`src/rtl/stack_ctrl_if.sv`:
```
`default_nettype none
// +----------------------------------------------------------------------+
// | stack_ctrl_if: ALU-side and stackram-side signals of stack_ctrl        |
// | Rev 1.0                                                                |
// +----------------------------------------------------------------------+
interface stack_ctrl_if #(
  parameter int WIDTH  = 16,
  parameter int ADDR_W = 3
);
  logic [1:0]        op;
  logic [WIDTH-1:0]  din;
  logic [WIDTH-1:0]  tos;
  logic [WIDTH-1:0]  nos;
  logic [WIDTH-1:0]  ram_data;
  logic              ram_wren;
  logic [ADDR_W-1:0] ram_wraddr;
  logic [ADDR_W-1:0] ram_rdaddr;
  logic [WIDTH-1:0]  ram_q;
  logic              clr_err;
  logic              ovf;
  logic              unf;

  modport master (
    output op, din, clr_err, ram_q,
    input  tos, nos, ram_data, ram_wren, ram_wraddr, ram_rdaddr, ovf, unf
  );

  modport slave (
    input  op, din, clr_err, ram_q,
    output tos, nos, ram_data, ram_wren, ram_wraddr, ram_rdaddr, ovf, unf
  );
endinterface
`default_nettype wire

```
`src/rtl/stack_ctrl.sv`:
```
`default_nettype none
// +----------------------------------------------------------------------+
// | stack_ctrl: stack pointer + T register in front of an 8-entry stackram|
// | Optional depth/overflow checking: STACK_DEPTH_CHECK_EN. Rev 1.0       |
// +----------------------------------------------------------------------+
module stack_ctrl #(
  parameter int WIDTH  = 16,
  parameter int ADDR_W = 3
) (
  input  logic         clock,
  input  logic         reset,
  stack_ctrl_if.slave  bus
);
  localparam logic [1:0] OP_NOP  = 2'b00;
  localparam logic [1:0] OP_PUSH = 2'b01;
  localparam logic [1:0] OP_POP  = 2'b10;
  localparam logic [1:0] OP_REPL = 2'b11;
  localparam int         DEPTH   = 2 ** ADDR_W;
  localparam logic [ADDR_W-1:0] SP_ONE = ADDR_W'(1);

  logic [ADDR_W-1:0] sp_q, sp_d;
  logic [WIDTH-1:0]  t_q, t_d;
  logic              fwd_valid_q, fwd_valid_d;
  logic [WIDTH-1:0]  fwd_data_q, fwd_data_d;
  logic [WIDTH-1:0]  nos;
  logic              ram_wren;
  logic [ADDR_W-1:0] ram_wraddr;
  logic [WIDTH-1:0]  ram_data;

  // The RAM returns old data when the read address was written at the same
  // edge, so the freshly pushed N is served from the bypass register instead.
  assign nos = fwd_valid_q ? fwd_data_q : bus.ram_q;

  always_comb begin
    sp_d        = sp_q;
    t_d         = t_q;
    fwd_valid_d = fwd_valid_q;
    fwd_data_d  = fwd_data_q;
    ram_wren    = 1'b0;
    ram_wraddr  = sp_q + SP_ONE;
    ram_data    = t_q;
    if (reset) begin
      sp_d        = '0;
      t_d         = '0;
      fwd_valid_d = 1'b1;
      fwd_data_d  = '0;
    end else begin
      case (bus.op)
        OP_PUSH: begin
          ram_wren    = 1'b1;
          sp_d        = sp_q + SP_ONE;
          t_d         = bus.din;
          fwd_valid_d = 1'b1;
          fwd_data_d  = t_q;
        end
        OP_POP: begin
          sp_d        = sp_q - SP_ONE;
          t_d         = nos;
          fwd_valid_d = 1'b0;
        end
        OP_REPL: t_d = bus.din;
        OP_NOP:  ;
        default: ;
      endcase
    end
  end

  always_ff @(posedge clock) begin
    if (reset) begin
      sp_q        <= '0;
      t_q         <= '0;
      fwd_valid_q <= 1'b1;
      fwd_data_q  <= '0;
    end else begin
      sp_q        <= sp_d;
      t_q         <= t_d;
      fwd_valid_q <= fwd_valid_d;
      fwd_data_q  <= fwd_data_d;
    end
  end

  assign bus.tos        = t_q;
  assign bus.nos        = nos;
  assign bus.ram_wren   = ram_wren;
  assign bus.ram_wraddr = ram_wraddr;
  assign bus.ram_data   = ram_data;
  // Read address tracks the next sp so ram_q lines up with it one cycle later.
  assign bus.ram_rdaddr = sp_d;

`ifdef STACK_DEPTH_CHECK_EN
  localparam logic [ADDR_W:0] DEPTH_FULL = (ADDR_W+1)'(DEPTH);
  localparam logic [ADDR_W:0] DEPTH_ONE  = (ADDR_W+1)'(1);

  logic [ADDR_W:0] depth_q, depth_d;
  logic            ovf_q, ovf_d;
  logic            unf_q, unf_d;
  logic            ovf_evt, unf_evt;

  always_comb begin
    depth_d = depth_q;
    ovf_evt = 1'b0;
    unf_evt = 1'b0;
    if (bus.op == OP_PUSH) begin
      if (depth_q == DEPTH_FULL) ovf_evt = 1'b1;
      else                       depth_d = depth_q + DEPTH_ONE;
    end else if (bus.op == OP_POP) begin
      if (depth_q == '0) unf_evt = 1'b1;
      else               depth_d = depth_q - DEPTH_ONE;
    end
    // A new error event outranks a simultaneous clear.
    ovf_d = ovf_evt | (ovf_q & ~bus.clr_err);
    unf_d = unf_evt | (unf_q & ~bus.clr_err);
  end

  always_ff @(posedge clock) begin
    if (reset) begin
      depth_q <= '0;
      ovf_q   <= 1'b0;
      unf_q   <= 1'b0;
    end else begin
      depth_q <= depth_d;
      ovf_q   <= ovf_d;
      unf_q   <= unf_d;
    end
  end

  assign bus.ovf = ovf_q;
  assign bus.unf = unf_q;
`else
  logic unused_clr_err;
  assign unused_clr_err = bus.clr_err;
  assign bus.ovf        = 1'b0;
  assign bus.unf        = 1'b0;
`endif
endmodule
`default_nettype wire
```
`src/flat_wrapper.sv`:
```
// flat-port wrapper written by rule: the top's interface ports become plain ports
module stack_ctrl_flat 
#(
  parameter int WIDTH  = 16,
  parameter int ADDR_W = 3
)
  (clock, reset, bus_op, bus_din, bus_clr_err, bus_ram_q, bus_tos, bus_nos, bus_ram_data, bus_ram_wren, bus_ram_wraddr, bus_ram_rdaddr, bus_ovf, bus_unf);
  stack_ctrl_if #(.WIDTH(WIDTH), .ADDR_W(ADDR_W)) bus_i ();
  input  logic clock;
  input  logic reset;
  input wire logic [$bits(bus_i.op)-1:0] bus_op;
  input wire logic [$bits(bus_i.din)-1:0] bus_din;
  input wire logic [$bits(bus_i.clr_err)-1:0] bus_clr_err;
  input wire logic [$bits(bus_i.ram_q)-1:0] bus_ram_q;
  output wire logic [$bits(bus_i.tos)-1:0] bus_tos;
  output wire logic [$bits(bus_i.nos)-1:0] bus_nos;
  output wire logic [$bits(bus_i.ram_data)-1:0] bus_ram_data;
  output wire logic [$bits(bus_i.ram_wren)-1:0] bus_ram_wren;
  output wire logic [$bits(bus_i.ram_wraddr)-1:0] bus_ram_wraddr;
  output wire logic [$bits(bus_i.ram_rdaddr)-1:0] bus_ram_rdaddr;
  output wire logic [$bits(bus_i.ovf)-1:0] bus_ovf;
  output wire logic [$bits(bus_i.unf)-1:0] bus_unf;
  assign bus_i.op = bus_op;
  assign bus_i.din = bus_din;
  assign bus_i.clr_err = bus_clr_err;
  assign bus_i.ram_q = bus_ram_q;
  assign bus_tos = bus_i.tos;
  assign bus_nos = bus_i.nos;
  assign bus_ram_data = bus_i.ram_data;
  assign bus_ram_wren = bus_i.ram_wren;
  assign bus_ram_wraddr = bus_i.ram_wraddr;
  assign bus_ram_rdaddr = bus_i.ram_rdaddr;
  assign bus_ovf = bus_i.ovf;
  assign bus_unf = bus_i.unf;
  stack_ctrl #(.WIDTH(WIDTH), .ADDR_W(ADDR_W)) u_core (.clock(clock), .reset(reset), .bus(bus_i));
endmodule
```
`config.mk`:
```
export PLATFORM = ihp-sg13g2
export DESIGN_NAME = stack_ctrl_flat
export DESIGN_NICKNAME = d
export VERILOG_FILES = /design/src/rtl/stack_ctrl_if.sv /design/src/rtl/stack_ctrl.sv /design/src/flat_wrapper.sv
export SDC_FILE = /design/constraint.sdc
export NUM_CORES = 1
export LEC_CHECK = 0
export CAP_MARGIN = 25
export CORE_MARGIN = 22
export CORE_UTILIZATION = 48
export CTS_CLUSTER_DIAMETER = 50
export CTS_CLUSTER_SIZE = 7
export DETAILED_ROUTE_END_ITERATION = 10
export DONT_BUFFER_PORTS = 1
export SLEW_MARGIN = 10
export SYNTH_ARGS = -nofsm -noshare
export SYNTH_HDL_FRONTEND = slang
export SYNTH_SLANG_ARGS = --single-unit
```
`constraint.sdc`:
```
create_clock -name clock -period 1.55 [get_ports clock]
set_input_delay 0.3875 -clock clock [delete_from_list [all_inputs] [get_ports clock]]
set_output_delay 0.3875 -clock clock [all_outputs]
set_load 0.02 [all_outputs]
```
# Yosys cells after proc, flatten, opt, wreduce, memory -nomap -nowiden
# Index checks and enable logic that the tools add are counted.
dict set report word_totals {
  register_bits 36
  output_inout_bits 57
}
dict set report op_classes {
  add_sub_neg 2
  n_eq_ne 3
  mux 7
  n_reduce_logical 3
}
# op count
set ops {}
lappend ops {{case mux 16 bit (2 select lines)} 1}
lappend ops {{two-way mux 16 bit} 1}
lappend ops {{case mux 3 bit (2 select lines)} 1}
lappend ops {{equality test 2 bit, second input constant} 2}
lappend ops {{nonzero test 2 bit} 2}
lappend ops {{adder 3 x 1 -> 3 bit, second input constant} 1}
lappend ops {{two-way mux 3 bit} 1}
lappend ops {{subtractor 3 x 1 -> 3 bit, second input constant} 1}
lappend ops {{equality test 2 x 1 -> 1 bit, second input constant} 1}
lappend ops {{two-way mux 1 bit} 2}
lappend ops {{case mux 1 bit (2 select lines)} 1}
lappend ops {{OR reduction 2 bit} 1}

# Longest topological paths before layout
# Gate-level depths: netlist (run 1).
dict set report logic_depth {
  depth_word 3
  depth_mapped 6
}

# Least setup slack after synthesis (run 1)
# OpenSTA, ideal clock, no wires.
dict set report synth_path {
  path_type {input port to output port}
  startpoint {in bus_op[0]}
  endpoint {out bus_ram_rdaddr[2]}
  arrival_ns 0.897
  required_time_ns 1.162
  slack_ns 0.266
  stages 4
  path_cell_list {nor2b_2 -> buf_8 -> a22oi_1 -> mux2_1}
}
dict set report synth_via {
  elab_chain_len 3
  word_cells_on_any_way 4
}
# item line
set synth_rtl {}
lappend synth_rtl {{from (decl)} flat_wrapper.sv:11} ;# input wire logic [$bits(bus_i.op)-1:0] bus_op;
lappend synth_rtl {{equality test 2 bit / equality test 2 x 1 -> 1 bit (equally long branches)} stack_ctrl.sv:48} ;# case (bus.op)
lappend synth_rtl {{case mux 3 bit (2 select lines) (*)} stack_ctrl.sv:48}
lappend synth_rtl {{two-way mux 3 bit (*)} stack_ctrl.sv:42} ;# if (reset) begin
lappend synth_rtl {{to (decl)} flat_wrapper.sv:20} ;# output wire logic [$bits(bus_i.ram_rdaddr)-1:0] bus_ram_rdaddr;
# Every way passes the cells marked *; elsewhere a longest branch is shown, timed or not.

# Worst setup path after layout (run 1)
dict set report layout_path {
  startpoint {reg u_core.fwd_valid_q}
  endpoint {out bus_nos[8]}
}
dict set report layout_via {
  elab_chain_len 1
}
# item line
set layout_rtl {}
lappend layout_rtl {{from (decl)} stack_ctrl.sv:23} ;# logic fwd_valid_q, fwd_valid_d;
lappend layout_rtl {{from (signal assigned)} stack_ctrl.sv:77} ;# fwd_valid_q <= fwd_valid_d;
lappend layout_rtl {{two-way mux 16 bit} stack_ctrl.sv:32} ;# assign nos = fwd_valid_q ? fwd_data_q : bus.ram_q;
lappend layout_rtl {{to (decl)} flat_wrapper.sv:16} ;# output wire logic [$bits(bus_i.nos)-1:0] bus_nos;
# Every way passes these cells.

==> results, run 1 <==
- The flow ran to the end, and the final reports show no timing, DRC or antenna violations.
- The H-tree was split into 3 levels.
- The sequential group share of total power is 69.0%.
- The share of total power in the clock network is 21.8%.
- The number of slew-limit violations in the final report came to 0.
- The type of the setup path with the least slack is register to primary output.
- The total DRC errors in the routed layout is 0.
- Summing all placed instances gives a cell area of 3690 um^2.
- Of the cells placed in the final design, the portion with a size suffix greater than 1 is 5.08%.
- The placed wire-length estimate after detailed placement is 5880 um.
- The data arrival time of the critical path is 0.98 ns.
- The warning count from the yosys run is 1.
- The max-fanout violation count is 0.
- Measured against its own limit, the worst slew margin works out to 90.4%.
- For this design the total switching power over the nets is 0.403 mW.
- The maximum clock insertion buffer count is 2.
- The die covers 17400 um^2.
- Measured in cells, the most critical reg-to-reg path has a length of 4.
- Internal power comes to 1.61 mW.
- The maximum fanout along the worst path is 8.
- The startpoint identified for the worst register-to-register timing path is u_core.fwd_valid_q$_SDFFE_PP1P_.
- The clock-pin slew on the worst setup and hold paths is 0.04 ns.
- The worst setup path is launched from a register.
- For this design, the CTS-stage hold fixing added 0 buffers.
- The initial antenna violation count is 0.
- The detailed router placed 1439 vias in this run.
- The global placer's final weighted congestion is 0.550.
- The average cell area after synthesis is 16.4 um^2.
- The root buffer cell is buf_4.
- The tree built by TritonCTS fans out to 36 sinks.
- Derived from the worst setup path, the maximum achievable clock frequency is 733 MHz.
- The number of antenna repair diodes is 0.
- In this run the vertical extent of the chip is 132 um.
- The first global-routing pass estimated 11300 um of wire.
- The cell leakage power is 252 nW.
- After synthesis, the cell types taking the most area are dfrbpq_1 (47%), mux2_1 (9.7%), o21ai_1 (8.0%), a21o_1 (5.5%), nor2_1 (4.5%).
- The startpoint of the lowest-slack hold path is reset.
- The number of rows created at floorplan is 23.
- The setup slack on the worst flop-to-flop path is 0.52 ns.
- The largest clock skew in the final design is 0.00206 ns.
- After routing the design area is 3840 um^2.
- Summing every instance area after synthesis gives 3720 um^2.
- In this run the worst setup path begins at u_core.fwd_valid_q$_SDFFE_PP1P_.
- The worst register-to-register path ends at u_core.bus.ram_data[13]$_SDFFE_PP0P_.
- The via count of the first global-routing pass came to 1558.
- The final wirelength is 7460 um.
- The share of synthesized area in the top cell type comes to 47.3%.
- Setup repair after global routing left no endpoint under its margin.
- Setup violations remaining at the end of the flow were counted as 0.
- The number of gates given a new drive strength after cts is 0.
- The worst setup path is captured at a primary output.
- The post-synthesis sequential element count is 36.
- The library cells used most frequently in the layout, excluding fill and tap cells, are dfrbpq_1 (36), tiehi (36), o21ai_1 (33).
- The total number of nets in the final design is 291.
- The placeable core region is 7640 um^2.
- The worst vdd rail ir drop is 5.79 mV.
- The biggest area contributor in the post-synthesis netlist is dfrbpq_1.
- The TritonCTS clock tree is built.
- The number of top-level pins is 94.
- For this run, the total global-route usage over all layers was measured as 6.12%.
- For this floorplan the total number of well-tap instances is 0.
- Clock latency on the worst-skew pair, taken at its later pin, is 0.22 ns.
- The remaining global-route overflow is 0.
- The port buffer count is 0.
- The hold violation count in the final report is 0.
- The number of detailed-routing iterations run before antenna repair is 4.
- The floorplan step set the die width to 132 um.
- The number of DRC markers in iteration 0 is 88.
- The sequential share of the synthesized area is 47.3%.
- The pin count of the biggest net entering global routing is 26.
- The final critical path takes up 88.1% of the cycle.
- For the final routed database, the setup TNS stands at 0 ns.
- At the pin with the least slew margin, the transition time is 0.241 ns.
- The number of maximum-capacitance constraint violations is 0.
- STA puts the critical path data required time at 1.16 ns.
- The time the worst path needs with I/O delays and setup is 1.36 ns.
- The power per unit of standard cell area is 523 nW/um^2.
- In the routed layout, each cell is associated on average with a via count of 5.62.
- The effective utilization at floorplan is 48.8%.
- Along the worst hold path, the cell count comes to 1.
- The min-delay analysis places its worst path in the category primary input to register.
- The number of nets with antenna violations after detailed routing is 0.
- The number of distinct library cell variants in the gate-level netlist after synthesis is 23.
- Of the total power, combinational logic draws 9.3%.
- The net switching share of the total power is 20.0%.
- The cell count after synthesis is 227.
- The total setup buffers inserted after CTS is 0.
- The detailed-route wire length per cell is 29.1 um.
- The area growth from synthesis to layout is 3.07%.
- The last element of the critical path is bus_nos[8].
- Clock tree synthesis inserted a total of 9 buffers.
-- synth_stat cells (all sizes together) --
library cell and n:
a22oi 2, o21ai 33, mux2 20, nor2b 5, dfrbpq 36, nand2 16, buf 32, xnor2 2
a21o 16, xor2 2, nor2 24, and2 2, inv 19, nor3 16, tiehi 1, tielo 1
-- layer usage --
layer	part of all wire [%]	vias up	global-route usage [%]	routed length, um
Metal5	0	-	0	0
Metal4	1.5	0	0.0538	115
Metal3	46	20	9.69	3440
Metal2	52	642	15.4	3900
Metal1	-	777	-	-
-- critical path: stages (launching register included) --
cell and delay, ns:
dfrbpq_1 0.23, buf_1 0.24, mux2_1 0.29
-- cell families after synthesis --
logic type	Yosys count	share of synthesized area, %
simple gates	63	13.7
compound gates	51	14.1
buf+inv	51	13.2
flops	36	47.3
mux	20	9.74
xor+xnor	4	1.56
other cells	2	0.390
-- worst min-delay path by stage --
stage | to
finish | u_core.sp_q[0]$_SDFF_PP0_
global route | u_core.sp_q[0]$_SDFF_PP0_
CTS | u_core.sp_q[0]$_SDFF_PP0_
detailed placement | u_core.fwd_data_q[6]$_SDFFE_PP0P_
global placement | u_core.fwd_data_q[11]$_SDFFE_PP0P_
floorplan | u_core.fwd_data_q[10]$_SDFFE_PP0P_
-- cell type report --
type	instances	area (um^2)
clock buffers	9	131
clock inverters	4	21.8
fillers	445	3800
inverters	19	105
multi-input cells	138	1460
flip-flops and latches	36	1760
tie cells	38	276
repair buffers	12	87.1
-- power groups by stage --
stage          Sequential [mW]  Clock (mW)  Combinational (mW)
3_3_place_gp              1.40           0               0.185
3_5_place_dp              1.40           0               0.188
5_1_grt                   1.39       0.492               0.207
4_1_cts                   1.39       0.455               0.189
2_1_floorplan             1.37           0               0.216
6_report                  1.39       0.437               0.186
-- state kept, by name (all words and copies together) (netlist names) --
name,cells
u_core.bus.ram_data,16
u_core.fwd_data_q,16
u_core.fwd_valid_q,1
u_core.sp_q,3
-- stage by stage --
stage	std cells	hold slack, ns	utilization [%]	setup WS [ns]	total power [mW]
after floorplan	263	0.324	-	0.266	1.59
after global placement	243	0.335	48.3	0.256	1.59
after detailed placement	243	0.340	48.3	0.239	1.59
after CTS	256	0.222	50.3	0.153	2.03
after global routing	256	0.208	50.3	0.0974	2.09
final	256	0.224	50.3	0.185	2.01
No activity file was read; power rests on OpenSTA's default activity.
==> inputs of run 2 (changes only) <==
--- a/config.mk
+++ b/config.mk
@@ -5,6 +5,7 @@
 export SDC_FILE = /design/constraint.sdc
 export NUM_CORES = 1
 export LEC_CHECK = 0
+export ABC_AREA = 1
 export CAP_MARGIN = 25
 export CORE_MARGIN = 22
 export CORE_UTILIZATION = 48
@@ -12,6 +13,8 @@
 export CTS_CLUSTER_SIZE = 7
 export DETAILED_ROUTE_END_ITERATION = 10
 export DONT_BUFFER_PORTS = 1
+export PLACE_DENSITY = 0.65
+export REMOVE_ABC_BUFFERS = 1
 export SLEW_MARGIN = 10
 export SYNTH_ARGS = -nofsm -noshare
 export SYNTH_HDL_FRONTEND = slang
==> results, run 2 <==
- The initial antenna violation count is 0 (unchanged).
- The power per unit of standard cell area was 520 nW/um^2 (-0.58%).
- The total clock buffers created by CTS is 9 (unchanged).
- The number of slew-limit violations in the final report came to 0 (unchanged).
- The total setup buffers inserted after CTS came to 0 (unchanged).
- The type of the most critical hold path is primary input to register.
- The number of DRC markers in iteration 0 is 64 (-27%).
- The detailed-route wire length per cell is 27.6 um (-5.1%).
- The highest achievable clock rate was 702 MHz (-4.2%).
- The critical path in this run is classified as register to primary output.
- The total number of nets in the final design is 305 (+4.8%).
- The setup TNS is 0 ns (unchanged).
- The count of non-filler cells in the finished layout came to 270 (+5.5%).
- The number of clock sinks was 36 (unchanged).
- The post-synthesis cell area is 3660 um^2 (-1.8%).
- The post-synthesis sequential element count is 36 (unchanged).
- The count of endpoints failing setup in the final report is 0 (unchanged).
- The area share of the largest cell type after synthesis is 48.2% (+0.87 points).
- The hold violation count in the final report is 0 (unchanged).
- The number of detailed-routing iterations run before antenna repair came to 4 (unchanged).
- The transition at the pin with the smallest max-transition slack was 0.315 ns (+0.0740 ns).
- The max-fanout violation count is 0 (unchanged).
- The worst setup slack after placement was 0.296 ns (+0.0562 ns).
- The average cell area after synthesis was 15.5 um^2 (-5.5%).
- The effective utilization at floorplan is 50.6% (+1.9 points).
- The storage element area is 1760 um^2 (unchanged).
- The tightest slew margin relative to the limit came to 87.4% (-3.0 points).
- The sequential share of the synthesized area is 48.2% (+0.87 points).
- The share of the clock period used by the worst path after layout is 92.0% (+3.9 points).
- The signal on the critical path passes through buf_1, buf_1, nor2_1, a21oi_1.
- In the layout the commonest cells are dfrbpq_1 (36), tiehi (36), nand2_1 (29).
- The fraction of layout cells with a size suffix above 1 is 14.8% (+9.7 points).
- The number of maximum-capacitance constraint violations is 0 (unchanged).
- The placeable core region was 7220 um^2 (-5.4%).
- Clock tree synthesis selected as its root buffer the cell buf_4.
- The maximum single-stage delay on the critical path is 0.25 ns (-0.04 ns).
- The cell leakage power is 222 nW (-12%).
- The horizontal die dimension was 131 um (-0.60%).
- The warning count from the yosys run was 1 (unchanged).
- The number of nets with antenna violations after detailed routing came to 0 (unchanged).
- The total DRC errors in the routed layout is 0 (unchanged).
- Sorting the synthesized cells by area gives the leading types as dfrbpq_1 (48%), a21oi_1 (6.0%), nand2_1 (5.8%), o21ai_1 (4.7%), buf_8 (4.5%).
- The via count of the routed design is 1434 (-0.35%).
- The H-tree level count is 3 (unchanged).
- The total number of tap cells is 0 (unchanged).
- The port buffer count is 0 (unchanged).
- The post-route core utilization is 52.4% (+2.1 points).
- The clock-pin slew on the worst setup and hold paths is 0.04 ns (about the same).
- The worst path required time is 1.16 ns (about the same).
- The number of antenna repair diodes is 0 (unchanged).
- The worst vdd rail ir drop is 3.75 mV (-35%).
- The largest clock skew in the final design is 0.00612 ns (+0.00406 ns).
- The number of distinct library cell variants in the gate-level netlist after synthesis came to 22 (-4.3%).
- The critical path launch point type is a register.
- The cell count after placement is 257 (+5.8%).
- The vias per cell is 5.31 (-5.5%).
- The height of the chip is 131 um (-0.60%).
- The worst hold slack across all endpoints was 0.211 ns (-0.0126 ns).
- The global-route usage over all layers is 6.09% (-0.032 points).
- The cell count after synthesis is 236 (+4.0%).
- The area of combinational cells with multiple inputs was 1340 um^2 (-8.1%).
- The pin count of the biggest net entering global routing is 21 (-19%).
- The full die area is 17200 um^2 (-1.2%).
- Setup repair after global routing left no endpoint under its margin.
- For this run, the leading register cell type out of synthesis is dfrbpq_1.
- The routed length on Metal2 was 3840 um (-1.7%).
- The TritonCTS clock tree is built.
- The final worst slack is 0.125 ns (-0.0603 ns).
- The flow ran to the end, and the final reports show no timing, DRC or antenna violations.
- The placed wire-length estimate after detailed placement is 5980 um (+1.7%).
- The maximum clock insertion buffer count is 2 (unchanged).
- Summed over all instances, the cell type with the most area after synthesis is dfrbpq_1.
- The layout overhead on the synthesized area is 3.47%.
- The wire length on Metal4 came to 67 um (-42%).
- The number of top-level pins came to 94 (unchanged).
- The critical path capture point type is a primary output.
- The total Metal3 wirelength after detailed routing is 3560 um (+3.6%).
- The slowest stage of the critical path is the dfrbpq_1 cell.
- The commonest cells after synthesis are dfrbpq_1 (36), nand2_1 (29), a21oi_1 (24).
- The most frequent cell on the critical path is buf_1.
- The data arrival time of the critical path came to 1.04 ns (+0.06 ns).
- The insertion delay of the later-clocked pin in the worst-skew pair came to 0.22 ns (about the same).
- The number of rows created at floorplan is 22 (-4.3%).
- The remaining global-route overflow is 0 (unchanged).
- The final wirelength came to 7460 um (+0.11%).
- The via count of the first global-routing pass was 1500 (-3.7%).
- The final total power is 1.97 mW (-2.0%).
- The number of fillers in the final layout is 452 (+1.6%).
- The maximum fanout along the worst path came to 7 (-1).
- The cell family with the largest share of critical-path delay is buffers and inverters.
- The number of buffers added to fix hold violations after cts is 0 (unchanged).
- The worst path buffer plus inverter count is 2 (+1).
- The total non-filler cell area in the finished layout was 3780 um^2 (-1.4%).
- The number of gates given a new drive strength after cts is 0 (unchanged).
- The post-placement cell area is 3630 um^2 (-1.5%).
- The global placer's final weighted congestion is 0.532 (-3.3%).
- The time the worst path needs with I/O delays and setup is 1.43 ns (+0.0603 ns).
- The first-pass GRT wire length came to 11200 um (-0.45%).
- Yosys instantiated no cell more often than dfrbpq_1.
-- run 2: changes by cell type after synthesis, sizes merged, moves of 6 or more --
cell | previous run | this run
a21o | 16 | 1
a21oi | 0 | 34
a22oi | 2 | 14
inv | 19 | 25
mux2 | 20 | 0
nand2 | 16 | 43
nor3 | 16 | 0
o21ai | 33 | 19
-- run 2: cells by family (layout without fill, tap and decap cells) --
group	count (synthesis)	count (layout)	share of synthesized area (%)
AO/OA/AOI/OAI	68	68	19.1
flip-flops	36	36	48.2
XOR/XNOR	3	3	1.19
buffers and inverters	55	53	14.8
other	2	38	0.397
AND/OR/NAND/NOR	72	72	16.2
-- run 2: metal layers --
| metal | GRT usage (%) | share of wire [%] |
|---|---|---|
| Metal5 | 0 | 0 |
| Metal4 | 0 | 0.90 |
| Metal3 | 10.2 | 48 |
| Metal2 | 14.6 | 51 |
-- run 2: final cells by class --
| type | count | area share, % |
|---|---|---|
| clock buffer | 9 | 3.45 |
| clock inverter | 4 | 0.575 |
| inverter | 25 | 3.79 |
| multi-input combinational | 143 | 35.3 |
| sequential | 36 | 46.6 |
| tie | 38 | 7.29 |
| timing repair buffer | 15 | 2.97 |
-- run 2: path summary, 6_finish.rpt --
kind,from,endpoint,slack [ns],depth (start not counted)
worst max-delay path,u_core.fwd_valid_q$_SDFFE_PP1P_,bus_nos[13],0.12,4
worst min-delay path,reset,u_core.bus.ram_data[5]$_SDFFE_PP0P_,0.21,1
worst max register to register,u_core.fwd_valid_q$_SDFFE_PP1P_,u_core.bus.ram_data[13]$_SDFFE_PP0P_,0.45,6
worst min register to register,u_core.fwd_data_q[4]$_SDFFE_PP0P_,u_core.fwd_data_q[4]$_SDFFE_PP0P_,0.30,2
-- run 2: where the power goes --
group	internal, mW	switching [mW]
Clock	0.220	0.215
Combinational	0.0470	0.126
Sequential	1.31	0.0551
Total	1.57	0.396
